===== src/rtl/dcache_controller.sv =====
`default_nettype none
// ============================================================================
// Module      : dcache_controller
// Description : Direct-mapped, write-back / write-allocate data cache
//               controller. 8 lines x 4 bytes, 3-bit tags, byte-wide CPU and
//               memory interfaces. Read hits return data in the request cycle.
//               Misses write back a dirty victim, fetch the new line into a
//               buffer and install it before the request is replayed as a hit.
// Options     : define DCACHE_STATS_EN to build the saturating hit/miss
//               statistics counters; otherwise HIT_COUNT/MISS_COUNT read 0.
// Revision    : 1.0 - initial release
// ============================================================================
module dcache_controller #(
    parameter int STAT_WIDTH = 16
) (
    input  logic                  CLK,
    input  logic                  RESET,
    input  logic                  READ,
    input  logic                  WRITE,
    input  logic [7:0]            ADDRESS,
    input  logic [7:0]            WRITEDATA,
    output logic [7:0]            READDATA,
    output logic                  BUSYWAIT,
    output logic                  MEM_READ,
    output logic                  MEM_WRITE,
    output logic [7:0]            MEM_ADDRESS,
    output logic [7:0]            MEM_WRITEDATA,
    input  logic [7:0]            MEM_READDATA,
    input  logic                  MEM_BUSYWAIT,
    output logic [STAT_WIDTH-1:0] HIT_COUNT,
    output logic [STAT_WIDTH-1:0] MISS_COUNT
);

    // Controller states
    localparam logic [1:0] c_IDLE      = 2'd0;
    localparam logic [1:0] c_WRITEBACK = 2'd1;
    localparam logic [1:0] c_FETCH     = 2'd2;
    localparam logic [1:0] c_UPDATE    = 2'd3;

    // Line storage: data and tag need no reset, valid/dirty do
    logic [31:0] r_data_q  [0:7];
    logic [2:0]  r_tag_q   [0:7];
    logic [7:0]  r_valid_q;
    logic [7:0]  r_dirty_q;

    // Miss sequencing
    logic [1:0]  r_state_q, r_state_d;
    logic [1:0]  r_cnt_q,   r_cnt_d;
    logic        r_seen_q,  r_seen_d;   // memory busy observed for current byte
    logic [31:0] r_buf_q;               // refill line buffer

    // Address decode and lookup
    logic [2:0]  w_index;
    logic [2:0]  w_tag;
    logic [1:0]  w_off;
    logic [31:0] w_line;
    logic [7:0]  w_byte;
    logic [7:0]  w_victim_byte;
    logic        w_req;
    logic        w_hit;
    logic        w_idle;
    logic        w_hit_evt;
    logic        w_wr_hit;
    logic        w_miss;
    logic        w_xfer_done;

    assign w_index       = ADDRESS[4:2];
    assign w_tag         = ADDRESS[7:5];
    assign w_off         = ADDRESS[1:0];
    assign w_line        = r_data_q[w_index];
    assign w_byte        = w_line[{w_off, 3'b000} +: 8];
    assign w_victim_byte = w_line[{r_cnt_q, 3'b000} +: 8];
    assign w_req         = READ | WRITE;
    assign w_hit         = r_valid_q[w_index] && (r_tag_q[w_index] == w_tag);
    assign w_idle        = (r_state_q == c_IDLE);

    // A request serviced in IDLE; simultaneous READ and WRITE acts as READ only
    assign w_hit_evt   = !RESET && w_idle && w_req && w_hit;
    assign w_wr_hit    = w_hit_evt && WRITE && !READ;
    assign w_miss      = !RESET && w_idle && w_req && !w_hit;

    // A byte completes once busy has been seen high and then drops
    assign w_xfer_done = r_seen_q && !MEM_BUSYWAIT;

    // Next-state, byte counter and busy-seen tracking
    always_comb begin
        r_state_d = r_state_q;
        r_cnt_d   = r_cnt_q;
        r_seen_d  = r_seen_q;
        case (r_state_q)
            c_IDLE: begin
                if (w_miss) begin
                    r_state_d = (r_valid_q[w_index] && r_dirty_q[w_index]) ? c_WRITEBACK : c_FETCH;
                    r_cnt_d   = 2'd0;
                    r_seen_d  = 1'b0;
                end
            end
            c_WRITEBACK, c_FETCH: begin
                if (MEM_BUSYWAIT) begin
                    r_seen_d = 1'b1;
                end else if (r_seen_q) begin
                    r_seen_d = 1'b0;
                    r_cnt_d  = r_cnt_q + 2'd1;   // wraps 3 -> 0 for the next state
                    if (r_cnt_q == 2'd3) begin
                        r_state_d = (r_state_q == c_WRITEBACK) ? c_FETCH : c_UPDATE;
                    end
                end
            end
            c_UPDATE: begin
                r_state_d = c_IDLE;
                r_cnt_d   = 2'd0;
                r_seen_d  = 1'b0;
            end
            default: begin
                r_state_d = c_IDLE;
                r_cnt_d   = 2'd0;
                r_seen_d  = 1'b0;
            end
        endcase
    end

    // Control state and line status bits; reset aborts any miss in flight
    always_ff @(posedge CLK) begin
        if (RESET) begin
            r_state_q <= c_IDLE;
            r_cnt_q   <= 2'd0;
            r_seen_q  <= 1'b0;
            r_valid_q <= 8'h00;
            r_dirty_q <= 8'h00;
        end else begin
            r_state_q <= r_state_d;
            r_cnt_q   <= r_cnt_d;
            r_seen_q  <= r_seen_d;
            if (w_wr_hit) begin
                r_dirty_q[w_index] <= 1'b1;
            end
            if (r_state_q == c_UPDATE) begin
                r_valid_q[w_index] <= 1'b1;
                r_dirty_q[w_index] <= 1'b0;
            end
        end
    end

    // Data array, tag array and refill buffer; writes suppressed under reset
    always_ff @(posedge CLK) begin
        if (w_wr_hit) begin
            r_data_q[w_index][{w_off, 3'b000} +: 8] <= WRITEDATA;
        end
        if (!RESET && (r_state_q == c_FETCH) && w_xfer_done) begin
            r_buf_q[{r_cnt_q, 3'b000} +: 8] <= MEM_READDATA;
        end
        if (!RESET && (r_state_q == c_UPDATE)) begin
            r_data_q[w_index] <= r_buf_q;
            r_tag_q[w_index]  <= w_tag;
        end
    end

    // CPU and memory side outputs; everything held at zero while in reset
    always_comb begin
        READDATA      = 8'h00;
        BUSYWAIT      = 1'b0;
        MEM_READ      = 1'b0;
        MEM_WRITE     = 1'b0;
        MEM_ADDRESS   = 8'h00;
        MEM_WRITEDATA = 8'h00;
        if (!RESET) begin
            case (r_state_q)
                c_IDLE: begin
                    BUSYWAIT = w_req && !w_hit;
                    if (READ && w_hit) begin
                        READDATA = w_byte;
                    end
                end
                c_WRITEBACK: begin
                    BUSYWAIT      = 1'b1;
                    MEM_WRITE     = 1'b1;
                    MEM_ADDRESS   = {r_tag_q[w_index], w_index, r_cnt_q};
                    MEM_WRITEDATA = w_victim_byte;
                end
                c_FETCH: begin
                    BUSYWAIT    = 1'b1;
                    MEM_READ    = 1'b1;
                    MEM_ADDRESS = {ADDRESS[7:2], r_cnt_q};
                end
                c_UPDATE: begin
                    BUSYWAIT = 1'b1;
                end
                default: begin
                    BUSYWAIT = 1'b0;
                end
            endcase
        end
    end

`ifdef DCACHE_STATS_EN
    logic [STAT_WIDTH-1:0] r_hit_cnt_q;
    logic [STAT_WIDTH-1:0] r_miss_cnt_q;

    // Saturating counters: one hit per serviced request, one miss per miss entry
    always_ff @(posedge CLK) begin
        if (RESET) begin
            r_hit_cnt_q  <= '0;
            r_miss_cnt_q <= '0;
        end else begin
            if (w_hit_evt && (r_hit_cnt_q != {STAT_WIDTH{1'b1}})) begin
                r_hit_cnt_q <= r_hit_cnt_q + 1'b1;
            end
            if (w_miss && (r_miss_cnt_q != {STAT_WIDTH{1'b1}})) begin
                r_miss_cnt_q <= r_miss_cnt_q + 1'b1;
            end
        end
    end

    assign HIT_COUNT  = r_hit_cnt_q;
    assign MISS_COUNT = r_miss_cnt_q;
`else
    assign HIT_COUNT  = '0;
    assign MISS_COUNT = '0;
`endif

endmodule
`default_nettype wire


===== config.mk =====
export PLATFORM = ihp-sg13g2
export DESIGN_NAME = dcache_controller
export DESIGN_NICKNAME = d
export VERILOG_FILES = /design/src/rtl/dcache_controller.sv
export SDC_FILE = /design/constraint.sdc
export NUM_CORES = 1
export LEC_CHECK = 0
export ABC_AREA = 1
export ABC_CLOCK_PERIOD_IN_PS = 1550
export BUFFER_PORTS_ARGS = -buffer_cell sg13g2_buf_2
export CAP_MARGIN = 30
export CORE_AREA = 30 30 324 268
export DETAILED_ROUTE_END_ITERATION = 6
export DIE_AREA = 0 0 354 298
export PLACE_DENSITY = 0.75
export SYNTH_ARGS = -nofsm -noshare
export SYNTH_HDL_FRONTEND = slang
export SYNTH_SLANG_ARGS = --single-unit

===== constraint.sdc =====
create_clock -name CLK -period 1.55 [get_ports CLK]
set_input_delay 0.155 -clock CLK [delete_from_list [all_inputs] [get_ports CLK]]
set_output_delay 0.155 -clock CLK [all_outputs]
set_load 0.1 [all_outputs]

Yosys cells after proc, flatten, opt, wreduce, memory -nomap -nowiden
Memory sizes are Yosys's and may differ from the RTL's.
Cells that the tools add are included.
Widths: inputs -> output; s select.
- logic and storage cells: 162
- input port bits: 29
- bits in writable memories: 280
- bits in registers: 53
- output and inout port bits: 59
- memories kept: 2
- memories (name ; words ; width ; rd ports ; clocked after Yosys merged registers in ; wr ports ; line ; text):
    r_data_q ; 8 ; 32 ; 1 ; 0 ; 1 ; 41 ; logic [31:0] r_data_q [0:7];
    r_tag_q ; 8 ; 3 ; 1 ; 0 ; 1 ; 42 ; logic [2:0] r_tag_q [0:7];
- magnitude comparators: 2
- reductions and logical operators: 24
- equal/unequal tests: 9
- shift-type cells: 6
- add/sub/neg operators: 3
- muxes and demuxes: 73
- bitwise gates (word level): 37
- operators with widths (cell ; number):
    $mux 8 ; 9
    $shift 8x7->32 const A ; 2
    $shiftx 32x6->8 ; 2
    $shiftx 8x7->32 ; 2
    $mux 1 ; 46
    $or 1x1->1 ; 33
    $bwmux 32 ; 1
    $mux 32 ; 1
    $mux 2 ; 8
    $or 8x8->8 ; 2
    $pmux 8 s2 ; 1
    $logic_and 1x1->1 ; 15
    $neg 5->7 ; 2
    $pmux 2 s3 ; 2
    $and 8x8->8 ; 1
    $not 8->8 ; 1
    $bmux 1 s3 ; 2
    $eq 2x2->1 const B ; 3
    $ne 2x2->1 const B ; 3
    $logic_not 1->1 ; 4
    $lt 3x4->1 const B ; 1
    $reduce_and 4->1 ; 1
    $demux 1 s3 ; 1
    $eq 3x3->1 ; 1
    other kinds (10) ; 10

Longest topological paths before layout
Gate-level depths: netlist of the first run.
- word-level depth: 10
- gate-level depth with buffers: 21
- depth with buffers taken out: 16

Worst setup path after synthesis of the first run
No wires, ideal clock.
- path type: register to output
- start point: register r_state_q[1]
- end point: output MEM_ADDRESS[5]
- buffers on the path: 2
- setup slack: -991 ps
- arrival: 2386 ps
- stages on the path, launching flop included: 6
- data required time: 1395 ps
- cell sequence: dfrbpq_1 > buf_1 > nor3_1 > inv_1 > buf_1 > o21ai_1
- cells in the longest elaborated chain, start to end: 3
- elaborated cells between the ends (all ways): 4
- those cells by class: eq/ne (2); mux (2)
- ends and longest elaborated chain (item ; line ; text):
    from (decl) ; 47 ; logic [1:0] r_state_q, r_state_d;
    from (signal assigned) ; 125 ; r_state_q <= c_IDLE;
    from (signal assigned) ; 131 ; r_state_q <= r_state_d;
    $eq 2x2->1 or $eq 2x1->1 (tied branches) ; 167 ; case (r_state_q)
    $pmux 8 s2 (*) ; 167 ;
    $mux 8 (*) ; 166 ; if (!RESET) begin
    to (decl) ; 26 ; output logic [7:0] MEM_ADDRESS,
Mark *: on every way between the ends. The rest lies on a longest branch, timed or not.

Final worst setup path of the first run
- start point: input ADDRESS[4]
- end point: output READDATA[4]
- cells in the longest elaborated chain, start to end: 7
- elaborated cells between the ends (all ways): 11
- those cells by class: eq/ne (1); shift (1); mux (5); reduce/logical (2); memory (2)
- ends and longest elaborated chain (item ; line ; text):
    from (decl) ; 20 ; input logic [7:0] ADDRESS,
    parallel branches: the longest is 4 deep, another holds $mem_v2 8x32 ; - ;
    $mux 8 (*) ; 170 ; if (READ && w_hit) begin
    $mux 8 (*) ; 167 ;
    $mux 8 (*) ; 166 ;
    to (decl) ; 22 ; output logic [7:0] READDATA,
Mark *: on every way between the ends. The select of a mux whose other input is x is not followed.

==> results.yml, run 1 <==
run_status:
  status: "finished, violations left"
  violations: "setup timing"
sta:
  fin_crit_sh: 1.17
  max_freq_ghz: 0.553
  max_slew_margin: 0.823
  finalMaxSlewViolations: 0
  finalWorstSetupSlack_ns: -0.259
  fanout_violations: 0
  hold_viol: 0
  fin_skew_ns: 0.00908
  period_needed_ns: 1.81
  fin_tns_setup_ns: -30.80
  tightest_slew_ns: 0.444
  finalSetupViolCount: 276
  worst_hold_slack_ns: 0.0756
  rsz0062_at_grt: "yes"
route:
  wl_metal4_mm: 4.12
  vias: 15592
  wl_metal2_mm: 39.9
  remaining_drc_errors: 0
  ant_nets: 0
  routedWlPerCell_um: 28.8
  firstDrtPassIters: 5
  wl_mm: 77.3
  avgViaCountPerCell: 5.81
  metal3_length_mm: 33.2
  drt_iter0_markers: 1165
placed_design:
  dp_cells: 2531
  portBuffers: 55
  gp_congestion: 0.497
  post-dp-hpwl_mm: 55.2
synth:
  ys.flop_type: "dfrbpq_1"
  netlist-cell-type-count: 31
  syn_avg_cell_area_sq_um: 15.7
  syn_inst: 1959
  syn-cell-area_sq_um: 30700
  yosysWarnings: 1
  synth-seq-cells: 333
  yosysSeqAreaShare: 0.531
cells_and_area:
  areaGrowthSynthToFinish_pct: 38.4
  drive_above_1_share: 0.294
  fin_cells: 2683
  nNetsFinal: 2707
  antennaDiodeCount: 0
floorplanning:
  dieArea_sq_um: 105000
  die_h_um: 298
  pin_count: 88
  n_tap_cell: 0
  core-area_sq_um: 68800
  fp.dieW_um: 354
  initial_utilization: 0.446
  rows: 62
worst_setup_path:
  worstSetupPathType: "input pin to output pin"
  r2r_slack_ns: -0.20
  arrival_ns: 1.65
  critPathCaptureType: "output pin"
  start_kind: "input pin"
  required_ns: 1.39
  reg2regPathDepth: 18
  rr_endpoint: "r_data_q[2][8]"
  r2r-start: "r_tag_q[5][0]"
  cp_max_fo: 8
clocking:
  htree_levels: 3
  clock_path_buffers: 3
  clk_latency_ns: 0.28
  cts_tree: "done"
  hold_buffers: 0
  cts_num_sinks: 333
  cts-root-buf: "buf_16"
  clk_pin_slew_ns: 0.02
  cts_buffers: 51
global_route:
  antenna_found_initial: 0
  grt_pass1_vias: 15557
  grt_max_degree: 9
  overflow: 0
  grt_pass1_wl_mm: 114
  grt_use_total: 0.0914
worst_hold_path:
  hold_path.startpoint: "MEM_BUSYWAIT"
  hold_depth: 3
  hold_path.class: "input pin to flip-flop"
  whs_endpoint: "r_seen_q"
power:
  p_leak_nw: 2070
  powerDensity_nw_per_um2: 671
  ir_drop_v: 0.00890
job:
  drv_cap: 0
-- routing by layer --
metal / GRT usage / share of wire / vias up
Metal5: 0 / 0.00036 / -
Metal4: 0.00555 / 0.053 / 4
Metal3: 0.145 / 0.43 / 647
Metal2: 0.223 / 0.52 / 7226
Metal1: - / - / 7715
-- cell usage in the layout, fill, tap and decap left out, drive strengths merged, types with 8 or more instances in the layout --
cell type and n:
a21oi 310, a22oi 157, and2 8, buf 522, dfrbpq 333, inv 329
nand2 165, nand3 44, nand4 34, nor2 286, nor2b 13, nor3 21
o21ai 91, tiehi 333, tielo 32
-- timing repair --
action / CTS / global route
gates cloned: 0 / 0
setup endpoints to repair: 230 / 287
pin swaps: 78 / 57
setup buffers: 80 / 35
resized for setup: 358 / 51
-- kinds of logic (layout without fill, tap and decap cells) --
family / Yosys count / in the layout / synth area share
AND/OR/NAND/NOR: 574 / 574 / 0.155
XOR/XNOR: 1 / 1 / 0.000473
AO/OA/AOI/OAI: 559 / 559 / 0.197
other: 2 / 365 / 0.000473
flip-flops: 333 / 333 / 0.531
buffers and inverters: 490 / 851 / 0.115
-- worst max-delay path, stage by stage --
cell	delay, ns
buf_16	0.06
nand2_2	0.07
buf_1	0.08
nor2b_2	0.08
buf_2	0.12
nand2_2	0.05
nand2_2	0.03
nor2_2	0.05
buf_1	0.07
nand3_1	0.06
nand2_2	0.06
nor2_2	0.08
buf_1	0.08
nand3_1	0.13
buf_8	0.14
a21oi_2	0.18
buf_16	0.15
-- flip-flops by register name, indices dropped and copies added (netlist names) --
signal and cells:
r_tag_q 24, r_data_q 256, r_cnt_q 2, r_valid_q 8, r_buf_q 32, r_dirty_q 8
r_seen_q 1, r_state_q 2
-- power by group --
group | internal, mW | switching [mW]
Clock | 5.39 | 2.71
Sequential | 14.8 | 1.05
Combinational | 1.95 | 2.60
Total | 22.2 | 6.37
-- worst max path at each step --
stage | endpoint | from
finish | READDATA[4] | ADDRESS[4]
global route | READDATA[2] | r_tag_q[5][0]
CTS | READDATA[4] | r_tag_q[5][2]
detailed placement | MEM_WRITEDATA[0] | ADDRESS[3]
global placement | MEM_WRITEDATA[0] | ADDRESS[3]
floorplan | MEM_ADDRESS[5] | r_state_q[0]
-- area by class of cell --
| cell class | count | area (sq um) |
|---|---|---|
| Inverter | 329 | 1820 |
| Sequential cell | 333 | 16300 |
| Fill cell | 3219 | 26300 |
| Multi-Input combinational cell | 1134 | 11700 |
| Tie cell | 365 | 2650 |
| Timing Repair Buffer | 464 | 7400 |
| Clock buffer | 58 | 2610 |
-- Yosys cell counts (2+ instances only) --
| library cell | number | share of area |
|---|---|---|
| nand4_1 | 34 | 0.012 |
| buf_2 | 12 | 0.0035 |
| a21oi_2 | 129 | 0.061 |
| nand2_1 | 124 | 0.029 |
| buf_4 | 21 | 0.0099 |
| inv_2 | 2 | 0.00047 |
| and2_1 | 8 | 0.0024 |
| nor2b_2 | 2 | 0.00083 |
| nand3_1 | 44 | 0.013 |
| dfrbpq_1 | 333 | 0.53 |
| inv_4 | 2 | 0.00071 |
| a21oi_1 | 181 | 0.053 |
| a22oi_1 | 157 | 0.055 |
| nor2_2 | 36 | 0.013 |
| nor2_1 | 250 | 0.059 |
| buf_8 | 22 | 0.017 |
| buf_1 | 105 | 0.025 |
| nor2b_1 | 11 | 0.0032 |
| nor3_2 | 4 | 0.0021 |
| inv_1 | 325 | 0.058 |
| o21ai_1 | 91 | 0.027 |
| nand2_2 | 41 | 0.015 |
| nor3_1 | 17 | 0.0050 |
-- through the flow --
step                      worst slack (ns)  power [mW]  area (sq um)  utilization
final                               -0.259        28.5         42500        0.618
after global routing                -0.346        29.4         42500        0.618
after CTS                           -0.233        28.2         41900        0.608
after detailed placement            -0.427        19.9         36400        0.529
after global placement              -0.396        19.6         36400        0.529
after floorplan                     -0.360        18.3         33600            -
Note: power is estimated with default switching activity, not from simulation.
==> inputs of run 2 (changes only) <==
- MAX_ROUTING_LAYER: default -> Metal4
==> results.yml, run 2 (same netlist as run 1, synthesis figures left out) <==
global_route:
  overflow: 0
  busiest_layer: "Metal2"
  grt_use_metal3: 0.145
  grt_use_total: 0.126
  grt_pass1_wl_mm: 115
  grt_max_degree: 9
  metal2_usage: 0.224
  antenna_found_initial: 0
  grt_pass1_vias: 15675
  grtUsagemetal4: 0.00515
cells_and_area:
  antennaDiodeCount: 0
  nNetsFinal: 2708
  drive_above_1_share: 0.296
  fin_util: 0.616
  top_register: "r_data_q"
  fin_cells: 2684
  n_fill_cell: 3219
  areaGrowthSynthToFinish_pct: 38.1
  layout_common_cells: "tiehi, dfrbpq_1, inv_1"
  reg_top3: "r_data_q x256, r_buf_q x32, r_tag_q x24"
  layout_commonest_cell: "tiehi"
  largest_register_ffs: 256
worst_setup_path:
  endpoint: "READDATA[2]"
  crit_slowest_cell: "buf_8"
  r2r_slack_ns: -0.21
  worstSetupPathType: "input pin to output pin"
  setup.worst_path.start: "ADDRESS[3]"
  cpPeakStageDelay_ns: 0.14
  start_kind: "input pin"
  cp_max_fo: 8
  crit_path_cell_trace: "buf_16 -> nand2_2 -> buf_4 -> nor2_2 -> buf_1 -> nand2_1 -> nand2_1 -> nor2_2 -> nand2_2 -> nand2_2 -> nand2_2 -> nor2_2 -> buf_1 -> nand3_1 -> buf_8 -> buf_1 -> a21oi_2 -> buf_16"
  rr_endpoint: "r_data_q[3][14]"
  critPathCaptureType: "output pin"
  required_ns: 1.39
  reg2regPathDepth: 19
  r2r-start: "r_tag_q[5][0]"
  cpMostUsedCell: "nand2_2"
  arrival_ns: 1.66
sta:
  max_slew_margin: 0.841
  period_needed_ns: 1.82
  worst_hold_slack_ns: 0.0769
  rsz0062_at_grt: "yes"
  fin_crit_sh: 1.17
  max_freq_ghz: 0.550
  fin_tns_setup_ns: -33.71
  tightest_slew_ns: 0.399
  finalWorstSetupSlack_ns: -0.267
  hold_viol: 0
  finalMaxSlewViolations: 0
  fanout_violations: 0
  finalSetupViolCount: 274
  fin_skew_ns: 0.00576
floorplanning:
  initial_utilization: 0.446
  rows: 62
  dieArea_sq_um: 105000
  fp.dieW_um: 354
  die_h_um: 298
  pin_count: 88
  n_tap_cell: 0
  core-area_sq_um: 68800
route:
  routedWlPerCell_um: 28.6
  drt_iter0_markers: 1126
  ant_nets: 0
  wl_mm: 76.7
  remaining_drc_errors: 0
  avgViaCountPerCell: 5.83
  vias: 15647
  firstDrtPassIters: 5
clocking:
  clock_path_buffers: 3
  cts-root-buf: "buf_16"
  cts_tree: "done"
  clk_pin_slew_ns: 0.02
  clk_latency_ns: 0.28
  htree_levels: 3
  cts_buffers: 51
  cts_num_sinks: 333
power:
  ir_drop_v: 0.0105
  p_leak_nw: 2070
  powerDensity_nw_per_um2: 672
placed_design:
  place_ws_ns: -0.427
  portBuffers: 55
  post-dp-hpwl_mm: 55.2
  dp_cells: 2531
  gp_congestion: 0.620
run_status:
  violations: "setup timing"
  status: "finished, violations left"
job:
  drv_cap: 0
worst_hold_path:
  hold_path.class: "input pin to flip-flop"
run 2: cell types whose count changed in the layout (fill, tap and decap cells not counted), sizes merged:
cell and change:
buf +1
run 2: final cells by class:
cell class                      instances  area (sq um)  share of cell area
Sequential cell                       333         16300               0.385
Clock buffer                           58          2610              0.0615
Timing Repair Buffer                  465          7320               0.172
Multi-Input combinational cell       1134         11700               0.276
Inverter                              329          1820              0.0429
Tie cell                              365          2650              0.0624
run 2: how the worst min path moves through the flow:
stage | from | slack (ns) | cells past startpoint | endpoint
detailed placement | r_data_q[0][29] | 0.28 | 2 | r_data_q[0][29]
floorplan | r_dirty_q[1] | 0.26 | 2 | r_dirty_q[1]
finish | MEM_BUSYWAIT | 0.08 | 3 | r_seen_q
CTS | MEM_BUSYWAIT | 0.04 | 3 | r_seen_q
global placement | r_dirty_q[4] | 0.27 | 2 | r_dirty_q[4]
global route | MEM_BUSYWAIT | 0.05 | 3 | r_seen_q
run 2: routing by layer:
metal   vias up  routed length (um)
Metal1     7712                   -
Metal2     7295               39500
Metal3      640               33000
Metal4        0                4150
Metal5        -                   0
run 2: critical path, delay by kind of cell:
| kind | cells | cell delay (ns) |
|---|---|---|
| AND/OR/NAND/NOR | 10 | 0.70 |
| buffers and inverters | 7 | 0.65 |
| AO/OA/AOI/OAI | 1 | 0.12 |
run 2: power breakdown:
| group | switching, mW | total [mW] | internal, mW |
|---|---|---|---|
| clock | 2.71 | 8.10 | 5.39 |
| combinational | 2.59 | 4.53 | 1.94 |
| sequential | 1.04 | 15.9 | 14.8 |
| total | 6.33 | 28.5 | 22.2 |
run 2: repair_timing:
action / 4_1_cts / 5_1_grt
endpoints found under the setup margin: 230 / 287
hold buffers: 0 / 0
pin swaps: 78 / 57
gates resized for setup: 358 / 41
setup buffers: 80 / 31
run 2: metrics by stage:
stage               area (sq um)  power, mW
CTS                        41900       28.2
floorplan                  33600       18.3
global placement           36400       19.6
global route               42400       29.4
detailed placement         36400       19.9
finish                     42400       28.5
==> inputs of run 3 (changes only) <==
- CORE_AREA: 30 30 324 268 -> 30 30 216 404
- DIE_AREA: 0 0 354 298 -> 0 0 246 434
==> results.yml, run 3 (same netlist as run 1, synthesis figures left out) <==
cells_and_area:
  fin_cells: 2662
  reg_top3: "r_data_q x256, r_buf_q x32, r_tag_q x24"
  nNetsFinal: 2686
  top_register: "r_data_q"
  drive_above_1_share: 0.349
  layout_common_cells: "tiehi, inv_1, dfrbpq_1"
  antennaDiodeCount: 0
  areaGrowthSynthToFinish_pct: 40.3
  regArea_sq_um: 16300
  n_fill_cell: 3133
  fin_util: 0.626
  layout_commonest_cell: "tiehi"
  finalInstanceArea_sq_um: 43100
  multiInputGateArea_sq_um: 12200
  largest_register_ffs: 256
floorplanning:
  pin_count: 88
  n_tap_cell: 0
  core-area_sq_um: 68800
  dieArea_sq_um: 107000
  die_h_um: 434
  rows: 98
  initial_utilization: 0.447
  fp.dieW_um: 246
global_route:
  grt_use_total: 0.129
  busiest_layer: "Metal2"
  antenna_found_initial: 0
  grt_max_degree: 9
  grt_pass1_wl_mm: 115
  overflow: 0
  grt_pass1_vias: 15460
  grt_use_metal3: 0.117
  metal2_usage: 0.260
  grtUsagemetal4: 0.0147
placed_design:
  portBuffers: 55
  dp_cells: 2547
  post-dp-hpwl_mm: 58.0
  place_ws_ns: -0.382
  gp_congestion: 0.666
  placed_area_sq_um: 36900
route:
  avgViaCountPerCell: 6.20
  routedWlPerCell_um: 30.5
  wl_metal2_mm: 42.6
  drt_iter0_markers: 1564
  remaining_drc_errors: 0
  wl_metal4_mm: 10.0
  vias: 16507
  firstDrtPassIters: 5
  wl_mm: 81.1
  metal3_length_mm: 28.5
  ant_nets: 0
sta:
  tightest_slew_ns: 0.475
  finalMaxSlewViolations: 0
  fanout_violations: 0
  rsz0062_at_grt: "yes"
  fin_tns_setup_ns: -25.16
  hold_viol: 0
  max_slew_margin: 0.811
  period_needed_ns: 1.71
  max_freq_ghz: 0.585
  fin_crit_sh: 1.10
  finalWorstSetupSlack_ns: -0.160
  finalSetupViolCount: 273
  fin_skew_ns: 0.0116
  worst_hold_slack_ns: 0.0768
clocking:
  cts-root-buf: "buf_16"
  clk_latency_ns: 0.29
  cts_buffers: 51
  cts_tree: "done"
  cts_num_sinks: 333
  clock_path_buffers: 3
  clk_pin_slew_ns: 0.02
  htree_levels: 3
power:
  p_total_mw: 28.8
  ir_drop_v: 0.00780
  powerDensity_nw_per_um2: 669
  p_leak_nw: 2060
worst_setup_path:
  cp_max_fo: 8
  worstSetupPathType: "input pin to flip-flop"
  required_ns: 1.70
  arrival_ns: 1.86
  reg2regPathDepth: 19
  start_kind: "input pin"
  critPathCaptureType: "flip-flop"
run_status:
  status: "finished, violations left"
  violations: "setup timing"
worst_hold_path:
  hold_depth: 3
  hold_path.class: "input pin to flip-flop"
job:
  drv_cap: 0
## run 3: cell types whose count changed in the layout (fill, tap and decap cells not counted), moves of 4 or more
| cell | previous run | this run |
|---|---|---|
| buf_1 | 174 | 139 |
| buf_8 | 102 | 134 |
| buf_2 | 98 | 89 |
| a21oi_2 | 156 | 205 |
| a21oi_1 | 154 | 105 |
| buf_4 | 45 | 39 |
| buf_16 | 104 | 100 |
| nor2_1 | 87 | 15 |
| nor2_2 | 199 | 271 |
## run 3: worst max-delay path: stages
cell     delay (ns)
buf_16         0.06
nand2_2        0.07
nor2b_2        0.11
buf_1          0.15
nand2_1        0.08
nand2_1        0.05
nor2_2         0.05
nand2_2        0.04
nand2_1        0.06
a21oi_2        0.07
buf_1          0.08
nand2_2        0.06
nor2b_2        0.12
buf_1          0.11
nand2_2        0.05
nand2_2        0.05
buf_8          0.09
buf_1          0.08
nand2_2        0.09
buf_8          0.12
nor2_2         0.08
a21oi_2        0.04
## run 3: repair_timing
| action | in CTS | in global routing |
|---|---|---|
| gates resized for setup | 404 | 123 |
| endpoints found under the setup margin | 213 | 286 |
| setup buffers | 52 | 22 |
| hold buffers | 0 | 0 |
| pin swaps | 83 | 57 |
## run 3: path summary, 6_finish.rpt
path	to	slack [ns]	from
max	r_data_q[0][23]	-0.16	ADDRESS[4]
min	r_seen_q	0.08	MEM_BUSYWAIT
max reg2reg	r_data_q[0][23]	-0.13	r_tag_q[1][1]
min reg2reg	r_buf_q[0]	0.29	r_buf_q[0]
## run 3: cell type report
| class | count | share of cell area |
|---|---|---|
| timing repair buffer | 443 | 0.173 |
| clock buffer | 58 | 0.0605 |
| tie | 365 | 0.0615 |
| sequential | 333 | 0.379 |
| inverter | 329 | 0.0423 |
| multi-input combinational | 1134 | 0.284 |
## run 3: metal layers
| metal | vias to the layer above | share of wire |
|---|---|---|
| Metal1 | 7681 | - |
| Metal2 | 7690 | 0.52 |
| Metal3 | 1136 | 0.35 |
| Metal4 | 0 | 0.12 |
| Metal5 | - | 0 |
## run 3: report_power, final
group | switching, mW | internal (mW)
combinational | 2.73 | 2.06
clock | 2.69 | 5.39
sequential | 1.12 | 14.8
